### src/rtl/add_rr_arbiter_if.sv
// Handshake bundle between requesters, shared adder and consumer.
// Arbiter takes the slave view; the requester side takes master.
interface add_rr_arbiter_if #(
  parameter int NUM_REQ = 4,
  parameter int WIDTH   = 4
);
  localparam int IDW = $clog2(NUM_REQ);

  logic [NUM_REQ-1:0]       req_valid;
  logic [NUM_REQ*WIDTH-1:0] req_a;
  logic [NUM_REQ*WIDTH-1:0] req_b;
  logic [NUM_REQ-1:0]       req_ready;
  logic [WIDTH-1:0]         add_a;
  logic [WIDTH-1:0]         add_b;
  logic [WIDTH:0]           add_sum;
  logic                     rsp_valid;
  logic [IDW-1:0]           rsp_id;
  logic [WIDTH:0]           rsp_sum;
  logic                     rsp_ready;

  modport master (
    output req_valid, req_a, req_b,
    output add_sum, rsp_ready,
    input  req_ready, add_a, add_b,
    input  rsp_valid, rsp_id, rsp_sum
  );

  modport slave (
    input  req_valid, req_a, req_b,
    input  add_sum, rsp_ready,
    output req_ready, add_a, add_b,
    output rsp_valid, rsp_id, rsp_sum
  );
endinterface

### src/rtl/add_rr_arbiter.sv
// Round-robin arbiter sharing one registered adder.
// One op in flight: IDLE -> ISSUE -> WAIT -> RESP.
module add_rr_arbiter #(
  parameter int NUM_REQ = 4,
  parameter int WIDTH   = 4,
  parameter int ADD_LAT = 1
) (
  input logic             clk,
  input logic             rst,
  add_rr_arbiter_if.slave bus
);
  localparam int IDW = $clog2(NUM_REQ);
  localparam int CW  = (ADD_LAT > 1) ? $clog2(ADD_LAT) : 1;
  localparam logic [IDW-1:0] LAST = IDW'(NUM_REQ - 1);
  localparam logic [CW-1:0]  CNT0 = CW'(ADD_LAT - 1);

  typedef enum logic [1:0] {
    S_IDLE,
    S_ISSUE,
    S_WAIT,
    S_RESP
  } state_t;

  state_t             r_state;
  state_t             w_state_nxt;
  logic [IDW-1:0]     r_ptr;
  logic [IDW-1:0]     r_id;
  logic [IDW-1:0]     w_gnt;
  logic [IDW-1:0]     w_idx;
  logic               w_any;
  logic [CW-1:0]      r_cnt;
  logic [WIDTH-1:0]   r_add_a;
  logic [WIDTH-1:0]   r_add_b;
  logic               r_rsp_valid;
  logic [WIDTH:0]     r_rsp_sum;
  logic [NUM_REQ-1:0] w_ready;

  // first valid requester at or after r_ptr, wrapping
  always_comb begin
    w_any = 1'b0;
    w_gnt = '0;
    w_idx = '0;
    for (int k = 0; k < NUM_REQ; k++) begin
      w_idx = IDW'((int'(r_ptr) + k) % NUM_REQ);
      if (!w_any && bus.req_valid[w_idx]) begin
        w_any = 1'b1;
        w_gnt = w_idx;
      end
    end
  end

  // next state and the ISSUE-only accept pulse
  always_comb begin
    w_state_nxt = r_state;
    w_ready     = '0;
    unique case (r_state)
      S_IDLE: begin
        if (w_any) w_state_nxt = S_ISSUE;
      end
      S_ISSUE: begin
        w_ready[r_id] = 1'b1;
        w_state_nxt   = S_WAIT;
      end
      S_WAIT: begin
        if (r_cnt == '0) w_state_nxt = S_RESP;
      end
      S_RESP: begin
        if (bus.rsp_ready) w_state_nxt = S_IDLE;
      end
      default: w_state_nxt = S_IDLE;
    endcase
  end

  // state register
  always_ff @(posedge clk) begin
    if (rst) r_state <= S_IDLE;
    else     r_state <= w_state_nxt;
  end

  // operand capture, latency count, response and pointer update
  always_ff @(posedge clk) begin
    if (rst) begin
      r_ptr       <= '0;
      r_id        <= '0;
      r_cnt       <= '0;
      r_add_a     <= '0;
      r_add_b     <= '0;
      r_rsp_valid <= 1'b0;
      r_rsp_sum   <= '0;
    end else begin
      unique case (r_state)
        S_IDLE: begin
          if (w_any) begin
            r_add_a <= bus.req_a[int'(w_gnt)*WIDTH +: WIDTH];
            r_add_b <= bus.req_b[int'(w_gnt)*WIDTH +: WIDTH];
            r_id    <= w_gnt;
          end
        end
        S_ISSUE: begin
          r_cnt <= CNT0;
        end
        S_WAIT: begin
          if (r_cnt == '0) begin
            r_rsp_sum   <= bus.add_sum;
            r_rsp_valid <= 1'b1;
          end else begin
            r_cnt <= r_cnt - 1'b1;
          end
        end
        S_RESP: begin
          if (bus.rsp_ready) begin
            r_rsp_valid <= 1'b0;
            r_ptr       <= (r_id == LAST) ? '0 : r_id + 1'b1;
          end
        end
        default: ;
      endcase
    end
  end

  assign bus.req_ready = w_ready;
  assign bus.add_a     = r_add_a;
  assign bus.add_b     = r_add_b;
  assign bus.rsp_valid = r_rsp_valid;
  assign bus.rsp_id    = r_id;
  assign bus.rsp_sum   = r_rsp_sum;

endmodule

### src/flat_wrapper.sv
// flat-port wrapper written by rule: the top's interface ports become plain ports
module add_rr_arbiter_flat 
#(
  parameter int NUM_REQ = 4,
  parameter int WIDTH   = 4,
  parameter int ADD_LAT = 1
)
  (clk, rst, bus_req_valid, bus_req_a, bus_req_b, bus_add_sum, bus_rsp_ready, bus_req_ready, bus_add_a, bus_add_b, bus_rsp_valid, bus_rsp_id, bus_rsp_sum);
  add_rr_arbiter_if #(.NUM_REQ(NUM_REQ), .WIDTH(WIDTH)) bus_i ();
  input logic clk;
  input logic rst;
  input wire logic [$bits(bus_i.req_valid)-1:0] bus_req_valid;
  input wire logic [$bits(bus_i.req_a)-1:0] bus_req_a;
  input wire logic [$bits(bus_i.req_b)-1:0] bus_req_b;
  input wire logic [$bits(bus_i.add_sum)-1:0] bus_add_sum;
  input wire logic [$bits(bus_i.rsp_ready)-1:0] bus_rsp_ready;
  output wire logic [$bits(bus_i.req_ready)-1:0] bus_req_ready;
  output wire logic [$bits(bus_i.add_a)-1:0] bus_add_a;
  output wire logic [$bits(bus_i.add_b)-1:0] bus_add_b;
  output wire logic [$bits(bus_i.rsp_valid)-1:0] bus_rsp_valid;
  output wire logic [$bits(bus_i.rsp_id)-1:0] bus_rsp_id;
  output wire logic [$bits(bus_i.rsp_sum)-1:0] bus_rsp_sum;
  assign bus_i.req_valid = bus_req_valid;
  assign bus_i.req_a = bus_req_a;
  assign bus_i.req_b = bus_req_b;
  assign bus_i.add_sum = bus_add_sum;
  assign bus_i.rsp_ready = bus_rsp_ready;
  assign bus_req_ready = bus_i.req_ready;
  assign bus_add_a = bus_i.add_a;
  assign bus_add_b = bus_i.add_b;
  assign bus_rsp_valid = bus_i.rsp_valid;
  assign bus_rsp_id = bus_i.rsp_id;
  assign bus_rsp_sum = bus_i.rsp_sum;
  add_rr_arbiter #(.NUM_REQ(NUM_REQ), .WIDTH(WIDTH), .ADD_LAT(ADD_LAT)) u_core (.clk(clk), .rst(rst), .bus(bus_i));
endmodule
### config.mk
export PLATFORM = asap7
export DESIGN_NAME = add_rr_arbiter_flat
export DESIGN_NICKNAME = d
export VERILOG_FILES = /design/src/rtl/add_rr_arbiter_if.sv /design/src/rtl/add_rr_arbiter.sv /design/src/flat_wrapper.sv
export SDC_FILE = /design/constraint.sdc
export NUM_CORES = 1
export LEC_CHECK = 0
export ABC_AREA = 1
export BUFFER_PORTS_ARGS = -buffer_cell BUFx4_ASAP7_75t_R
export CAP_MARGIN = 30
export CORE_UTILIZATION = 46
export CORNER = BC
export DETAILED_ROUTE_END_ITERATION = 8
export PLACE_DENSITY = 0.74
export SLEW_MARGIN = 10
export SYNTH_ARGS = -nofsm -noshare
export SYNTH_HDL_FRONTEND = slang
export SYNTH_SLANG_ARGS = --single-unit
### constraint.sdc
# times in ps, capacitances in fF
create_clock -name clk -period 290 [get_ports clk]
set_input_delay 29 -clock clk [delete_from_list [all_inputs] [get_ports clk]]
set_output_delay 29 -clock clk [all_outputs]
set_load 5 [all_outputs]
==> results.yml, run 1 <==
cells_and_area:
  drive_above_1_share_pct: 42.5
  layout_commonest_cell: "BUFx4"
  layout_common_cells: "BUFx4, INVx1, AOI21x1, NOR2x1, DFFHQNx1"
  fin_nets: 330
  instances_no_fill: 337
  fillCellCount: 306
  final_cell_area_um2: 32.7
  antenna_cells: 0
  area_delta_synth_final_pct: 31.4
drt:
  dr.pass1.iters: 3
  drc: 0
  ant_nets: 0
  wl_per_cell_um: 1.44
  viasPerCell: 5.62
  m2Wirelength_um: 195
  wl_m4_um: 49
  wl_m3_um: 217
  via_count: 1894
  wl_um: 485
  dr.first_iter.drc_count: 5
logic_synthesis:
  synth_flop_cell: "DFFHQNx1"
  async_flop_share_pct: 0
  yosysSeqAreaShare_pct: 23.4
  synth_seq_cells: 20
  syn_nets: 263
  synth_area_um2: 24.9
  avgSynthCellArea_um2: 0.114
  yosys_warnings: 1
  synth_cells: 219
  synth.distinct_cells: 26
grt:
  grt_pass1_wl_um: 849
  grt_start_max_net_pins: 18
  track_usage_pct: 7.35
  grt_overflow: 0
  grt_pass1_vias: 1961
sta:
  final-max-slew-violation-count: 0
  clock.fmax_mhz: 3900
  hold_slack_ps: 10.4
  fin_tns_setup_ps: 0
  period_needed_ps: 256
  worstMarginPinSlew_ps: 80.7
  skew_ps: 2.82
  relSlewSlack_pct: 74.8
  rsz0062_at_grt: "false"
  finalCritPeriodShare_pct: 88.4
  finalSetupViolations: 0
  hold_violations: 0
clock_network:
  cts_buffers: 3
  ctsHoldBuffers: 0
  clock_sinks: 20
  cts_setup_buffers: 0
  insertion_delay_ps: 35
  htree_levels: 1
  cts_root_buffer: "BUFx2"
  cts_tree: "built"
  clk_transition_reported_paths_ps: 28
  cts_resized: 0
  clock_path_buffers: 2
place:
  portBuffers: 63
  gp_congestion: 0.535
  place_area_um2: 32.4
  place_inst: 333
  hpwl_um: 407
floorplan:
  die_w_um: 9.35
  row_count: 26
  die_area_um2: 87.5
  coreArea_um2: 51.2
  die_h_um: 9.35
  boundaryPins: 64
  start_util_pct: 48.6
power:
  p_per_area_mw_per_mm2: 12700
  leakage_nw: 20.5
  ir_worst_vdd_mv: 2.84
min_path:
  hp-class: "in2reg"
setup_path:
  cp.arrival_ps: 284
  cp_data_required_time_ps: 317
  critPathMaxFanout: 12
  startpoint_type: "flip-flop"
  critPathCaptureType: "flip-flop"
  worstSetupPathType: "reg2reg"
outcome:
  outcome: "finished clean"
run:
  cap_violations: 0
[kinds of logic after synthesis]
kind of cell	after synthesis	share of synthesized area (%)
and+or+nand+nor	80	32.5
AOI/OAI and AO/OA	71	31.3
buffers and inverters	45	10.8
DFF	20	23.4
xor gates and xnor gates	3	1.93
[Yosys cell counts, types with 2 or more instances]
| master | n | area (um^2) |
|---|---|---|
| AND2x2 | 9 | 0.787 |
| BUFx6f | 2 | 0.292 |
| BUFx4f | 2 | 0.233 |
| NAND2x2 | 8 | 1.17 |
| OAI21x1 | 14 | 1.63 |
| DFFHQNx1 | 20 | 5.83 |
| NAND2x1 | 19 | 1.66 |
| OA211x2 | 3 | 0.350 |
| AND3x1 | 12 | 1.05 |
| NOR2x1 | 23 | 2.01 |
| INVx1 | 36 | 1.57 |
| NOR2x2 | 5 | 0.729 |
| XOR2x2 | 2 | 0.321 |
| AOI21x1 | 29 | 3.38 |
| OA21x2 | 16 | 1.63 |
| AO21x1 | 9 | 0.787 |
[layer usage]
layer  global-route usage (%)  up-vias  share of wire [%]
M6                          0        0                  0
M1                          -      831                  -
M2                       15.9      946                 40
M5                       2.35        0                4.5
M7                          0        -                  0
M3                       13.5       89                 45
M4                       4.13       28                 10
[power breakdown]
group	total (mW)	switching, mW	leakage, nW	internal, mW
logic	0.225	0.125	17.1	0.100
clock network	0.0522	0.0360	0.179	0.0161
registers	0.136	0.00981	3.23	0.127
[worst paths after layout]
kind                                          start               endpoint  slack (ps)  depth (start not counted)
worst max-delay path                u_core.r_ptr[0]    u_core.bus.add_b[3]          34                         10
worst min-delay path                 bus_add_sum[1]  u_core.bus.rsp_sum[1]          10                          2
worst max register to register      u_core.r_ptr[0]    u_core.bus.add_b[3]          34                         10
worst min register to register  u_core.bus.add_a[2]    u_core.bus.add_a[2]          46                          2
[cell type report]
| cell class | instances | area, um^2 | area share, % |
|---|---|---|---|
| inverters | 38 | 1.74 | 5.31 |
| well taps | 52 | 1.52 | 4.64 |
| repair buffers | 69 | 6.95 | 21.3 |
| clock buffers | 3 | 0.219 | 0.669 |
| flip-flops and latches | 20 | 5.83 | 17.8 |
| multi-input cells | 154 | 16.4 | 50.0 |
| clock inverters | 1 | 0.0729 | 0.223 |
[per-stage QoR]
step           total power [mW]  util, %  setup slack, ps
6_report                  0.414     63.9             33.5
5_1_grt                   0.429     63.9             22.4
4_1_cts                   0.417     63.9             34.8
3_5_place_dp              0.367     63.3             35.9
3_3_place_gp              0.366     63.3             39.6
2_1_floorplan             0.311        -             52.6
[critical path: stages (launching register included)]
cell	delay (ps)
DFFHQNx1	52
BUFx3	29
XNOR2x2	28
OAI21x1	14
NAND2x2	17
OAI21x1	12
NAND2x2	21
BUFx3	27
AND3x1	24
OAI21x1	8
AOI21x1	10
[state kept, by name, indices dropped and copies added, names as in the netlist]
register and cells:
u_core.bus.add_a 4, u_core.bus.add_b 4, u_core.r_ptr 2, u_core.bus.rsp_valid 1
u_core.bus.rsp_sum 5, u_core.bus.rsp_id 2, u_core.r_state 2
(Power assumes the default switching activity.)
==> run 2, diff against run 1 <==
ABC_AREA = 0   (was 1)
PLACE_DENSITY = 0.76   (was 0.74)
==> run 2 against run 1 <==
Clock power is 6.1% higher. Synthesized cell count fell by 22%. Total power decreased by 24%. Sequential power fell by 6%. Final cell count is 19% lower. Non-clock buffer count decreased by 6. Hold slack gained 7.2 ps. First-iteration DRC count grew to 13 times the previous value. Critical path type unchanged. Critical endpoint is now u_core.bus.add_a[2]. Largest power group unchanged. Highest routed layer unchanged.
==> results.yml, run 2 <==
setup_path:
  ff2ff_setup_slack_ps: 72
  startpoint_type: "flip-flop"
  critPathCaptureType: "flip-flop"
  cp-startpoint: "u_core.r_ptr[0]"
  cp_data_required_time_ps: 325
  worstSetupPathType: "reg2reg"
  critPathCapture: "u_core.bus.add_a[2]"
  critPathMaxFanout: 17
  cp.arrival_ps: 253
  worstRegToRegCells: 4
  r2r_start: "u_core.r_ptr[0]"
  r2r_end: "u_core.bus.add_a[2]"
power:
  p_per_area_mw_per_mm2: 11400
  ir_worst_vdd_mv: 2.62
  leakage_nw: 17.8
  power.total_mw: 0.315
clock_network:
  insertion_delay_ps: 35
  cts_buffers: 3
  clock_sinks: 20
  clk_transition_reported_paths_ps: 26
  cts_root_buffer: "BUFx2"
  clock_path_buffers: 2
  htree_levels: 1
  cts_resized: 0
  cts_setup_buffers: 0
  ctsHoldBuffers: 0
  cts_tree: "built"
min_path:
  hp-class: "in2reg"
sta:
  worst_slack_ps: 71.7
  relSlewSlack_pct: 61.4
  worstMarginPinSlew_ps: 123
  hold_violations: 0
  finalSetupViolations: 0
  fin_tns_setup_ps: 0
  rsz0062_at_grt: "false"
  final-max-slew-violation-count: 0
  clock.fmax_mhz: 4580
  period_needed_ps: 218
  skew_ps: 3.19
  finalCritPeriodShare_pct: 75.3
cells_and_area:
  instances_no_fill: 272
  area_delta_synth_final_pct: 33.6
  layout_commonest_cell: "BUFx4"
  fillCellCount: 241
  layout_common_cells: "BUFx4, OA211x2, INVx1, DFFHQNx1, AND3x1"
  antenna_cells: 0
  largest_reg_flops: 5
  fin_nets: 269
  drive_above_1_share_pct: 60.7
  multi_input_area_um2: 12.6
  seq_area_um2: 5.83
logic_synthesis:
  synth_top_area_cell: "OA211x2"
  yosys_warnings: 1
  synth_cells: 170
  syn_nets: 214
  async_flop_share_pct: 0
  synth_seq_cells: 20
  synth_flop_cell: "DFFHQNx1"
  ys_top_cells_by_area: "OA211x2, DFFHQNx1, AND3x1"
  synth_area_um2: 20.7
  synthDominantCellAreaShare_pct: 32.7
  avgSynthCellArea_um2: 0.122
  yosys-top-cells-count: "OA211x2, INVx1, DFFHQNx1"
  synth.distinct_cells: 25
  yosysSeqAreaShare_pct: 28.2
  synth_most_common_cell: "OA211x2"
floorplan:
  row_count: 24
  die_area_um2: 75.8
  coreArea_um2: 43.0
  start_util_pct: 48.0
  die_h_um: 8.70
  die_w_um: 8.70
  boundaryPins: 64
grt:
  grt_overflow: 0
  grt_pass1_vias: 1829
  grt_pass1_wl_um: 815
  grt_start_max_net_pins: 21
  track_usage_pct: 8.11
place:
  gp_congestion: 0.522
  place_inst: 268
  portBuffers: 63
  dp_slack_ps: 71.4
  hpwl_um: 401
drt:
  drc: 0
  wl_um: 496
  via_count: 1912
  dr.first_iter.drc_count: 67
  viasPerCell: 7.03
  ant_nets: 0
  wl_per_cell_um: 1.82
  dr.pass1.iters: 4
run:
  cap_violations: 0
outcome:
  outcome: "finished clean"
[run 2: changes by cell type in the layout (fill, tap and decap cells not counted), sizes merged, moves of 3 or more]
cell	before	now
OA21	16	3
OR3	1	9
INV	39	24
AOI221	0	3
NOR2	28	4
BUF	72	67
OA211	3	58
OAI21	14	1
AOI21	29	0
AND2	10	1
NAND2	27	6
[run 2: layer usage]
layer	vias to the layer above	wire, um	track usage, %
M7	-	0	0
M6	0	0	0
M5	0	28	3.56
M4	34	65	2.76
M3	162	224	15.4
M2	966	179	17.8
M1	750	-	-
[run 2: cells by family (layout without fill, tap and decap cells)]
kind of cell              Yosys count  count (layout)  share of synthesized area [%]
DFF                                20              20                           28.2
and+or+nand+nor                    36              36                           16.7
AOI/OAI and AO/OA                  76              76                           43.2
xor gates and xnor gates            1               1                          0.776
buffers and inverters              37              91                           11.1
[run 2: worst min-delay path by stage]
stage	depth (start not counted)	end	from	slack, ps
3_5_place_dp	3	u_core.bus.rsp_valid	u_core.bus.rsp_valid	55
2_1_floorplan	1	u_core.bus.rsp_sum[0]	bus_add_sum[0]	40
4_1_cts	2	u_core.bus.rsp_sum[2]	bus_add_sum[2]	17
5_1_grt	2	u_core.bus.rsp_sum[2]	bus_add_sum[2]	16
3_3_place_gp	3	u_core.bus.rsp_valid	u_core.bus.rsp_valid	54
6_report	2	u_core.bus.rsp_sum[0]	bus_add_sum[0]	18
[run 2: layout make-up]
| cell class | instances | area share, % |
|---|---|---|
| inverter | 24 | 3.91 |
| sequential | 20 | 21.1 |
| clock buffer | 4 | 1.21 |
| multi-input combinational | 113 | 45.4 |
| tap | 48 | 5.07 |
| timing repair buffer | 63 | 23.3 |
[run 2: through the flow]
stage                     area (um^2)  hold slack (ps)  util, %
after CTS                        27.6             17.1     64.2
after global routing             27.6             16.0     64.2
after detailed placement         27.3             54.7     63.4
final                            27.6             17.7     64.2
after floorplan                  20.7             40.1        -
after global placement           27.3             54.2     63.4
[run 2: where the power goes]
group / switching (mW) / internal [mW] / total [mW]
logic: 0.0596 / 0.0713 / 0.131
registers: 0.00902 / 0.119 / 0.128
clock network: 0.0331 / 0.0224 / 0.0554
total: 0.102 / 0.213 / 0.315
[run 2: critical path: stages (launching register included)]
cell,delay [ps]
DFFHQNx1,58
AOI221x1,70
OA211x2,46
OA211x2,23
OR3x1,21
==> run 3, diff against run 2 <==
clock period = 221 ps   (was 290 ps; I/O delays follow)
==> run 3 against run 2 <==
Via count is 2.0% higher. Flip-flop and latch count is the same. First-iteration DRC count fell by 9.0%. Clock power grew 31%. Hold slack worse by 6.6 ps. Sequential share of layout area decreased by 0.20 points. Worst setup slack worse by 61 ps. Final cell count up 1.1%. Critical path depth stayed put. Total power increased by 32%. Global-route usage increased by 0.31 points. Critical path type is now reg2out. Largest power group unchanged.
==> results.yml, run 3 (synthesized netlist as in run 2, its figures left out) <==
floorplan:
  coreArea_um2: 43.0
  die_h_um: 8.70
  row_count: 24
  die_w_um: 8.70
  start_util_pct: 48.0
  die_area_um2: 75.8
  boundaryPins: 64
power:
  ir_worst_vdd_mv: 2.86
  leakage_nw: 18.0
  p_per_area_mw_per_mm2: 14900
cells_and_area:
  layout_commonest_cell: "BUFx4"
  fin_nets: 272
  post-route-util_pct: 64.8
  final_cell_area_um2: 27.9
  drive_above_1_share_pct: 61.2
  area_delta_synth_final_pct: 34.9
  layout_common_cells: "BUFx4, OA211x2, INVx1, DFFHQNx1, AND3x1"
  antenna_cells: 0
  largest_reg_flops: 5
clock_network:
  ctsHoldBuffers: 0
  htree_levels: 1
  cts_buffers: 3
  cts_setup_buffers: 0
  cts_root_buffer: "BUFx2"
  cts_resized: 0
  clk_transition_reported_paths_ps: 27
  cts_tree: "built"
  clock_path_buffers: 2
  insertion_delay_ps: 35
  clock_sinks: 20
grt:
  grt_pass1_wl_um: 841
  grt_start_max_net_pins: 21
  track_usage_pct: 8.42
  grt_overflow: 0
  grt_pass1_vias: 1844
drt:
  drc: 0
  dr.pass1.iters: 5
  viasPerCell: 7.09
  wl_m4_um: 55
  wl_um: 516
  dr.first_iter.drc_count: 61
  m2Wirelength_um: 180
  via_count: 1951
  wl_m3_um: 246
  wl_per_cell_um: 1.88
  ant_nets: 0
sta:
  clock.fmax_mhz: 4750
  skew_ps: 3.54
  relSlewSlack_pct: 72.0
  fin_tns_setup_ps: 0
  hold_violations: 0
  finalSetupViolations: 0
  finalCritPeriodShare_pct: 95.3
  final-max-slew-violation-count: 0
  rsz0062_at_grt: "false"
  worstMarginPinSlew_ps: 89.5
  period_needed_ps: 211
setup_path:
  critPathCaptureType: "output pin"
  worstSetupPathType: "reg2out"
  cp.arrival_ps: 188
  r2r_end: "u_core.bus.add_a[1]"
  cp_data_required_time_ps: 199
  r2r_start: "u_core.r_ptr[1]"
  critPathMaxFanout: 10
  worstRegToRegCells: 5
  startpoint_type: "flip-flop"
  ff2ff_setup_slack_ps: 28
min_path:
  min_path_cells: 2
  hp-class: "in2reg"
  min-delay-start: "bus_add_sum[2]"
  worstHoldEndpoint: "u_core.bus.rsp_sum[2]"
place:
  portBuffers: 63
  hpwl_um: 412
  gp_congestion: 0.496
  place_area_um2: 27.6
run:
  cap_violations: 0
outcome:
  outcome: "finished clean"
-- run 3: cell types whose count changed in the layout (fill, tap and decap cells not counted) --
cell and change:
BUFx3 +3
-- run 3: stage by stage --
step / hold WS, ps / instances / power [mW] / setup WS [ps]
6_report: 11.1 / 275 / 0.415 / 10.5
5_1_grt: 9.27 / 275 / 0.426 / 3.85
4_1_cts: 10.6 / 275 / 0.416 / 10.6
3_5_place_dp: 50.3 / 271 / 0.348 / 25.4
3_3_place_gp: 50.2 / 271 / 0.346 / 30.3
2_1_floorplan: 33.2 / 170 / 0.290 / 37.0
-- run 3: final cells by class --
class | count | area (um^2)
Multi-Input combinational cell | 113 | 12.6
Tap cell | 48 | 1.40
Sequential cell | 20 | 5.83
Timing Repair Buffer | 66 | 6.69
Fill cell | 251 | 15.1
Clock buffer | 4 | 0.335
Inverter | 24 | 1.08
-- run 3: layer usage --
metal / vias up / GRT usage (%) / part of all wire, %
M1: 756 / - / -
M2: 1029 / 17.8 / 35
M3: 134 / 16.0 / 48
M4: 32 / 2.81 / 11
M5: 0 / 4.47 / 6.8
M6: 0 / 0 / 0
M7: - / 0 / 0
-- run 3: report_power, final --
| part | switching, mW | total, mW | internal, mW |
|---|---|---|---|
| sequential | 0.0120 | 0.168 | 0.156 |
| clock | 0.0429 | 0.0723 | 0.0294 |
| combinational | 0.0791 | 0.174 | 0.0953 |
| total | 0.134 | 0.415 | 0.281 |
-- run 3: worst max-delay path, cell delays in order (launching register included) --
cell and delay (ps):
DFFHQNx1 58, INVx1 34, OR4x1 32, INVx1 7, BUFx4 21
-- run 3: worst max-delay path by stage --
| stage | startpoint | to | slack [ps] | cells past startpoint |
|---|---|---|---|---|
| 6_report | u_core.r_state[1] | bus_req_ready[3] | 10 | 4 |
| 2_1_floorplan | u_core.r_ptr[1] | u_core.bus.add_a[2] | 37 | 7 |
| 5_1_grt | u_core.r_state[1] | bus_req_ready[3] | 4 | 4 |
| 3_5_place_dp | u_core.r_ptr[1] | u_core.bus.add_a[1] | 25 | 5 |
| 3_3_place_gp | u_core.r_ptr[1] | u_core.bus.add_a[0] | 30 | 5 |
| 4_1_cts | u_core.r_state[1] | bus_req_ready[3] | 11 | 4 |
